<file path="src/rtl/mmio_responder.sv">
// Memory-mapped register target: LED, scratch, timer and status in a 4-word window with wait states.
// Optional timer/status logic is built only when MMIO_TIMER_EN is defined.
module mmio_responder #(
  parameter logic [12:0] BASE_ADDR   = 13'h1FF0,
  parameter int unsigned WAIT_CYCLES = 2
) (
  input  logic        clk,
  input  logic        rst,
  input  logic        read,
  input  logic        write,
  input  logic [12:0] addr,
  input  logic [15:0] wr_data,
  output logic [15:0] rd_data,
  output logic        wr_done,
  output logic        rd_done,
  output logic [3:0]  led
);

  typedef enum logic [1:0] {StIdle, StWait, StAccess, StRelease} state_e;

  localparam logic [3:0] WaitInit = 4'(WAIT_CYCLES);

  state_e      state_q, state_d;
  logic [3:0]  cnt_q, cnt_d;
  logic        op_wr_q, op_wr_d;
  logic [1:0]  off_q, off_d;
  logic [15:0] wdat_q, wdat_d;
  logic [3:0]  led_q;
  logic [15:0] scratch_q;
  logic [15:0] rd_mux;
  logic        sel, req_live, acc_wr, acc_rd;

  assign sel      = (addr[12:2] == BASE_ADDR[12:2]);
  // The latched op decides which request line must stay high during the wait.
  assign req_live = op_wr_q ? write : read;
  assign acc_wr   = (state_q == StAccess) && op_wr_q;
  assign acc_rd   = (state_q == StAccess) && !op_wr_q;
  assign led      = led_q;

  always_comb begin
    state_d = state_q;
    cnt_d   = cnt_q;
    op_wr_d = op_wr_q;
    off_d   = off_q;
    wdat_d  = wdat_q;
    unique case (state_q)
      StIdle: begin
        if (sel && (read || write)) begin
          op_wr_d = write;
          off_d   = addr[1:0];
          wdat_d  = wr_data;
          cnt_d   = WaitInit;
          state_d = (WAIT_CYCLES == 0) ? StAccess : StWait;
        end
      end
      StWait: begin
        if (!req_live) begin
          state_d = StIdle;
        end else if (cnt_q <= 4'd1) begin
          cnt_d   = 4'd0;
          state_d = StAccess;
        end else begin
          cnt_d = cnt_q - 4'd1;
        end
      end
      StAccess:  state_d = StRelease;
      StRelease: if (!read && !write) state_d = StIdle;
      default:   state_d = StIdle;
    endcase
  end

  always_ff @(posedge clk or negedge rst) begin
    if (!rst) begin
      state_q <= StIdle;
      cnt_q   <= 4'd0;
      op_wr_q <= 1'b0;
      off_q   <= 2'd0;
      wdat_q  <= 16'h0;
    end else begin
      state_q <= state_d;
      cnt_q   <= cnt_d;
      op_wr_q <= op_wr_d;
      off_q   <= off_d;
      wdat_q  <= wdat_d;
    end
  end

`ifdef MMIO_TIMER_EN
  logic [15:0] timer_q;
  logic        status_q;
  logic        timer_wr, status_w1c, ovf;

  assign timer_wr   = acc_wr && (off_q == 2'd2);
  assign status_w1c = acc_wr && (off_q == 2'd3) && wdat_q[0];
  // A CPU load replaces the increment, so a load never reports overflow.
  assign ovf        = !timer_wr && (timer_q == 16'hFFFF);

  always_ff @(posedge clk or negedge rst) begin
    if (!rst) begin
      timer_q  <= 16'h0;
      status_q <= 1'b0;
    end else begin
      timer_q  <= timer_wr ? wdat_q : timer_q + 16'd1;
      status_q <= (status_q && !status_w1c) || ovf;
    end
  end
`endif

  always_comb begin
    rd_mux = 16'h0;
    unique case (off_q)
      2'd0: rd_mux = {12'h0, led_q};
      2'd1: rd_mux = scratch_q;
`ifdef MMIO_TIMER_EN
      2'd2: rd_mux = timer_q;
      2'd3: rd_mux = {15'h0, status_q};
`else
      2'd2: rd_mux = 16'h0;
      2'd3: rd_mux = 16'h0;
`endif
      default: rd_mux = 16'h0;
    endcase
  end

  always_ff @(posedge clk or negedge rst) begin
    if (!rst) begin
      rd_data   <= 16'h0;
      wr_done   <= 1'b0;
      rd_done   <= 1'b0;
      led_q     <= 4'h0;
      scratch_q <= 16'h0;
    end else begin
      wr_done <= acc_wr;
      rd_done <= acc_rd;
      if (acc_rd) rd_data <= rd_mux;
      if (acc_wr && (off_q == 2'd0)) led_q <= wdat_q[3:0];
      if (acc_wr && (off_q == 2'd1)) scratch_q <= wdat_q;
    end
  end

endmodule

</file>
<file path="config.mk">
export PLATFORM = ihp-sg13g2
export DESIGN_NAME = mmio_responder
export DESIGN_NICKNAME = d
export VERILOG_FILES = /design/src/rtl/mmio_responder.sv
export SDC_FILE = /design/constraint.sdc
export NUM_CORES = 1
export LEC_CHECK = 0
export BUFFER_PORTS_ARGS = -buffer_cell sg13g2_buf_2
export CAP_MARGIN = 10
export CORE_MARGIN = 17
export CORE_UTILIZATION = 50
export CTS_BUF_LIST = sg13g2_buf_16
export DETAILED_ROUTE_END_ITERATION = 12
export PLACE_DENSITY = 0.75
export SLEW_MARGIN = 10
export SYNTH_ARGS = -nofsm -noshare
export SYNTH_HDL_FRONTEND = slang
export SYNTH_SLANG_ARGS = --single-unit
</file>
<file path="constraint.sdc">
create_clock -name clk -period 1.1 [get_ports clk]
set_input_delay 0.11 -clock clk [delete_from_list [all_inputs] [get_ports clk]]
set_output_delay 0.11 -clock clk [all_outputs]
set_load 0.02 [all_outputs]
</file>
# After elaboration in Yosys (flattened, before gate mapping)
# Cells that the tools add are included.
dict set report word_totals {
  reg_bits 63
  inputBits 33
  output_inout_bits 22
  elab_cells 51
}
dict set report op_classes {
  n_addsub 1
  magnitude_cmp 1
  n_eq_ne 11
  muxes 11
  reduce_logical 17
}
# op count
set op_table {}
lappend op_table {{case mux 16 bit (3 select lines)} 1}
lappend op_table {{2-to-1 mux 4 bit} 3}
lappend op_table {{== test 11 bit (second input constant)} 1}
lappend op_table {{== test 2 bit (second input constant)} 4}
lappend op_table {{2-to-1 mux 2 bit} 4}
lappend op_table {{case mux 2 bit (4 select lines)} 1}
lappend op_table {{case mux 4 bit (2 select lines)} 1}
lappend op_table {{logical AND 1 bit} 6}
lappend op_table {{!= test 2 bit (second input constant)} 3}
lappend op_table {{AND reduction 3 bit} 2}
lappend op_table {{== test 2 x 1 -> 1 bit (second input constant)} 2}
lappend op_table {{<= comparator 4 x 1 -> 1 bit (second input constant)} 1}
lappend op_table {{zero test 2 bit} 2}
lappend op_table {{subtractor 4 x 1 -> 4 bit (second input constant)} 1}
lappend op_table {{zero test 1 bit} 3}
lappend op_table {{!= test 3 bit (second input constant)} 1}
lappend op_table {{AND reduction 2 bit} 1}
lappend op_table {{nonzero test 2 bit} 1}
lappend op_table {{OR reduction 2 bit} 1}
lappend op_table {{logical OR 1 bit} 1}
lappend op_table {{2-to-1 mux 1 bit} 1}

# Longest topological paths before layout
# Gate-level depths: netlist (run 1).
dict set report logic_depth {
  ltp_word 4
  ltp_mapped 7
  ltp_nobuf 5
}

# Worst setup path after synthesis (run 1)
# OpenSTA, ideal clock, no wires.
dict set report synth_path {
  path_kind {register to register}
  startpoint {reg state_q[1]}
  endpoint {reg scratch_q[1]}
  setup_time_ns 0.122
  t_arrival_ns 0.849
  required_ns 0.978
  slack_ns 0.129
  path_stages_with_launch 7
  n_path_buf 2
  synth_period_minus_slack_ns 0.971
  cell_sequence {dfrbpq_1 -> nor2b_1 -> nand2_1 -> nor2b_2 -> buf_8 -> buf_8 -> mux2_1}
}
dict set report synth_between {
  elab_chain_len 3
}
# item line_no
set synth_rtl {}
lappend synth_rtl {{start: declaration} 23} ;# state_e state_q, state_d;
lappend synth_rtl {{start signal: assignment} 74} ;# state_q <= StIdle;
lappend synth_rtl {{start signal: assignment} 80} ;# state_q <= state_d;
lappend synth_rtl {{== test 2 bit} 36} ;# assign acc_wr = (state_q == StAccess) && op_wr_q;
lappend synth_rtl {{logical AND 1 bit} 36}
lappend synth_rtl {{logical AND 1 bit} 137} ;# if (acc_wr && (off_q == 2'd1)) scratch_q <= wdat_q;
lappend synth_rtl {{end signal: assignment} 137}
lappend synth_rtl {{end: declaration} 29} ;# logic [15:0] scratch_q;
# No other way between the ends.
# A chain may end at the register's enable or synchronous reset.

# Final worst setup path (run 1)
dict set report layout_path {
  startpoint {reg state_q[1]}
  endpoint {reg wdat_q[9]}
}
dict set report layout_between {
  elab_chain_len 2
}
# item line_no
set layout_rtl {}
lappend layout_rtl {{zero test 2 bit} 46} ;# unique case (state_q)
lappend layout_rtl {{AND reduction 2 bit (no source line)} n/a}
lappend layout_rtl {{end signal: assignment} 84} ;# wdat_q <= wdat_d;
lappend layout_rtl {{end: declaration} 27} ;# logic [15:0] wdat_q, wdat_d;
# No other way between the ends.

==> results of run 1 <==
worst max-delay path: stages, from the launching register on:
cell,delay [ns]
dfrbpq_1,0.17
buf_1,0.11
nor2_1,0.08
nand4_1,0.14
buf_4,0.14
buf_2,0.13
mux2_1,0.15
sequential cells by signal, summed over array words and instances, names as in the netlist:
| name | flops |
|---|---|
| cnt_q | 4 |
| led | 4 |
| off_q | 2 |
| op_wr_q | 1 |
| rd_data | 16 |
| rd_done | 1 |
| scratch_q | 16 |
| state_q | 2 |
| wdat_q | 16 |
| wr_done | 1 |
logic make-up (layout without fill, tap and decap cells):
family                 count (synthesis)  in the layout  synth area share
DFF                                   63             63             0.631
AOI/OAI and AO/OA                     31             31            0.0620
muxes                                 40             40             0.149
and+or+nand+nor                       49             49            0.0976
buffers and inverters                 27            121            0.0601
power by group:
group	internal [W]	switching [W]
Combinational	0.000228	0.000281
Clock	0.00222	0.000765
Sequential	0.00326	0.0000530
cells in the final DEF, fill, tap and decap left out, types with 2 or more instances in the layout:
cell type,netlist,routed
a21o_1,6,6
a21oi_1,9,9
and3_1,2,2
buf_1,2,21
buf_16,2,17
buf_2,2,60
buf_4,2,2
buf_8,2,3
dfrbpq_1,63,63
inv_1,16,17
mux2_1,38,38
mux2_2,2,2
nand2b_1,4,4
nand3_1,15,15
nor2_1,3,3
nor2b_1,6,6
nor3_1,7,7
o21ai_1,16,16
or2_1,4,4
final cells by class:
cell class / instances / area share
flip-flops and latches: 63 / 0.492
clock buffers: 17 / 0.123
repair buffers: 86 / 0.127
clock inverters: 1 / 0.000869
multi-input cells: 120 / 0.241
inverters: 17 / 0.0151
through the flow:
step	worst slack, ns	total power [W]	cell area (µm²)
after floorplan	0.129	0.00362	4890
after global placement	0.0726	0.00382	5480
after detailed placement	0.0431	0.00385	5480
after CTS	0.0435	0.00685	6260
after global routing	0.00486	0.00701	6270
final	0.0681	0.00681	6270
metal layers:
| metal | global-route usage | routed length, µm | up-vias |
|---|---|---|---|
| Metal1 | - | - | 966 |
| Metal2 | 0.167 | 4270 | 679 |
| Metal3 | 0.0968 | 3220 | 4 |
| Metal4 | 0 | 26 | 0 |
| Metal5 | 0 | 0 | - |
final timing paths:
check	slack [ns]	end
max	0.07	wdat_q[9]
min	0.09	wdat_q[2]
max reg2reg	0.07	wdat_q[9]
min reg2reg	0.27	cnt_q[3]
max in group asynchronous	0.66	scratch_q[0]
min in group asynchronous	0.24	rd_data[9]
what timing repair did:
action | in CTS | in global routing
setup buffers | 0 | 1
gates resized for setup | 0 | 1
hold buffers | 0 | 0
endpoints found under the setup margin | 0 | 9
==> impl_metrics.ini, run 1 <==
[critical_path]
cp-end-kind = flop
critPathLaunch = state_q[1]
path_class = flop to flop
reg2regPathDepth = 6
cp.required_ns = 1.19
cp_max_fo = 8
r2r_start = state_q[1]
arrival_ns = 1.12
start_kind = flop

[routing]
wirelength_um = 7510
drc = 0
drt_iter0_drc = 106
first_pass_iters = 4
antenna_left = 0
viasPerCell = 5.42
wl_per_cell_um = 24.7
vias = 1649

[timing]
timing.fmax_mhz = 969
min_period_over_period = 0.938
setup_viol = 0
finalCriticalPeriod_ns = 1.03
hold_slack_ns = 0.0934
drv_fanout = 1
tightest_slew_ns = 0.245
slew_violations = 0
rsz0062_at_grt = false
fin_setup_tns_ns = 0
slew_headroom = 0.902
finalHoldViolations = 0
finClkSkew_ns = 0.00571

[logic_synthesis]
ys_warn_count = 1
synthTopCellsByArea = dfrbpq_1 (63%), mux2_1 (14%), o21ai_1 (3.0%), nand3_1 (2.8%), buf_16 (1.9%)
syn_inst = 210
yosysTopAreaCellShare = 0.631
synth_top_cell_by_area = dfrbpq_1
synth_cell_types = 27
synth_area_per_cell_um2 = 23.3
syn-num-nets = 243
yosysSeqAreaShare = 0.631
yosysMostFrequentCell = dfrbpq_1
ys_seq_elements = 63
synthTopCellsByCount = dfrbpq_1 (63), mux2_1 (38), inv_1 (16), o21ai_1 (16), nand3_1 (15)
synth-main-ff-cell = dfrbpq_1
synth_area_um2 = 4890

[clock_tree]
cts_buffers = 17
clk_pin_slew_ns = 0.02
htreeDepth = 4
cts_root_buf = buf_16
insertion_delay_ns = 0.21
clk_path_buf_depth = 2
cts_tree = built
clkSinkCount = 63

[global_route]
gr-total-overflow = 0
grt_max_degree = 17
antenna_found_initial = 0
grtUsageTotal = 0.0638
grt_pass1_vias = 1889
grt_pass1_wl_um = 12100

[die]
dieArea_um2 = 17700
die_x_um = 133
nWellTaps = 0
boundaryPins = 55
initial_core_util = 0.526
coreArea_um2 = 9300
rows = 25
die_y_um = 133

[status]
violations = fanout limit
outcome = complete, but fails checks

[placed_design]
io_buffers = 54
place_inst = 285
dpl.hpwl_um = 5850
place_congestion = 0.557

[layout]
nFillCells = 427
final_cells = 304
areaGrowthSynthToFinish_pct = 28.2
drive_above_1_share = 0.293
fin_util = 0.674
fin_nets = 338
antenna_cells = 0
multiInputGateArea_um2 = 1510
regArea_um2 = 3090

[min_path]
hold_depth = 2
min_from = wr_data[2]
hold_class = input pin to flop

[run]
maxCapViolCount = 0

[power]
p_leak_nw = 240
p_per_area_nw_per_um2 = 1090
peakVddDrop_mv = 8.77
Power figures use the tool's default switching activity.
==> run 2: changes to the inputs <==
GPL_TIMING_DRIVEN = 0   (was default)
==> impl_metrics.ini, run 2 (synthesis gave the netlist of run 1 again) <==
[placed_design]
place_congestion = 0.554
io_buffers = 54
place_inst = 283
dpl.hpwl_um = 6100

[global_route]
grt_max_degree = 17
gr-total-overflow = 0
antenna_found_initial = 0
grtUsageTotal = 0.0682
grt_pass1_vias = 1961
grt_pass1_wl_um = 13000

[timing]
finalHoldViolations = 0
slew_headroom = 0.902
timing.fmax_mhz = 966
finClkSkew_ns = 0.00579
min_period_over_period = 0.941
finalCriticalPeriod_ns = 1.04
hold_slack_ns = 0.0918
setup_viol = 0
drv_fanout = 1
tightest_slew_ns = 0.246
rsz0062_at_grt = false
slew_violations = 0

[routing]
wirelength_um = 8270
drt_iter0_drc = 98
viasPerCell = 5.88
drc = 0
first_pass_iters = 4
vias = 1806
antenna_left = 0
wl_per_cell_um = 26.9

[layout]
drive_above_1_share = 0.313
areaGrowthSynthToFinish_pct = 31.1
top_regs = rd_data: 16 flops, scratch_q: 16 flops, wdat_q: 16 flops
antenna_cells = 0
final_cells = 307
fin_util = 0.689
final_common_cell = dfrbpq_1
layout_common_cells = dfrbpq_1 (61), buf_2 (57), mux2_1 (38), buf_1 (21), buf_16 (19)
fin_nets = 341

[critical_path]
cp_num_buf_inv = 1
cp_max_fo = 7
critPathSlowestCell = dfrbpq_2
cp_top_family = simple AND/OR/NAND/NOR gates
cp-end-kind = flop
start_kind = flop
arrival_ns = 1.13
crit_chain = nor2b_2, nand2_2, buf_1, nor3_2, mux2_1
r2r_start = state_q[1]
cp.required_ns = 1.19
crit_path_max_incr_delay_ns = 0.21
critPathLaunch = state_q[1]
path_class = flop to flop

[die]
boundaryPins = 55
initial_core_util = 0.526
rows = 25
nWellTaps = 0
dieArea_um2 = 17700
die_x_um = 133
coreArea_um2 = 9300
die_y_um = 133

[status]
violations = fanout limit
outcome = complete, but fails checks

[clock_tree]
clkSinkCount = 63
clk_pin_slew_ns = 0.02
htreeDepth = 4
clk_path_buf_depth = 2
cts_buffers = 17
cts_root_buf = buf_16
cts_tree = built
insertion_delay_ns = 0.21

[power]
peakVddDrop_mv = 10.7
p_leak_nw = 243
p_per_area_nw_per_um2 = 1060

[min_path]
min_from = wr_data[6]
hold_class = input pin to flop

[run]
maxCapViolCount = 0
[run 2: cell types whose count changed in the layout (fill, tap and decap cells not counted), sizes merged]
cell,previous run,this run
buf,103,106
[run 2: report_power, final]
part,switching [W],total [W],internal [W]
combinational,0.000261,0.000489,0.000228
sequential,0.0000755,0.00334,0.00327
clock,0.000768,0.00299,0.00222
[run 2: stage by stage]
step / setup TNS [ns] / total power, W / setup slack [ns] / area, µm²
final: 0 / 0.00682 / 0.0645 / 6410
after global routing: 0 / 0.00702 / 0.00576 / 6410
after CTS: 0 / 0.00681 / 0.00674 / 6330
after detailed placement: -3.80 / 0.00379 / -0.257 / 5520
after global placement: 0 / 0.00375 / 0.00184 / 5380
after floorplan: 0 / 0.00362 / 0.129 / 4890
[run 2: area by class of cell]
type | instances | area, µm²
clock buffer | 17 | 771
clock inverter | 1 | 5.44
sequential | 63 | 3090
timing repair buffer | 79 | 713
inverter | 17 | 94.3
multi-input combinational | 120 | 1520
buffer | 10 | 214
fill | 387 | 2890
[run 2: path summary, 6_finish.rpt]
kind                                end  slack [ns]  cells past startpoint
max                              led[3]        0.06                      5
min                           wdat_q[6]        0.09                      2
max reg2reg                      led[3]        0.06                      5
min reg2reg                    cnt_q[3]        0.28                      1
max in group asynchronous     wdat_q[2]        0.33                      4
min in group asynchronous  scratch_q[8]        0.22                      2
[run 2: metal layers]
metal,up-vias,GRT usage,routed length [µm]
Metal5,-,0,6
Metal4,2,0,97
Metal3,20,0.106,3510
Metal2,808,0.175,4650
Metal1,976,-,-
[run 2: what timing repair did]
action                     4_1_cts  5_1_grt
resized for setup                9        8
setup endpoints to repair       28       31
gates cloned                     0        0
setup buffers                    1        5
hold buffers                     0        0
pin swaps                        0        1
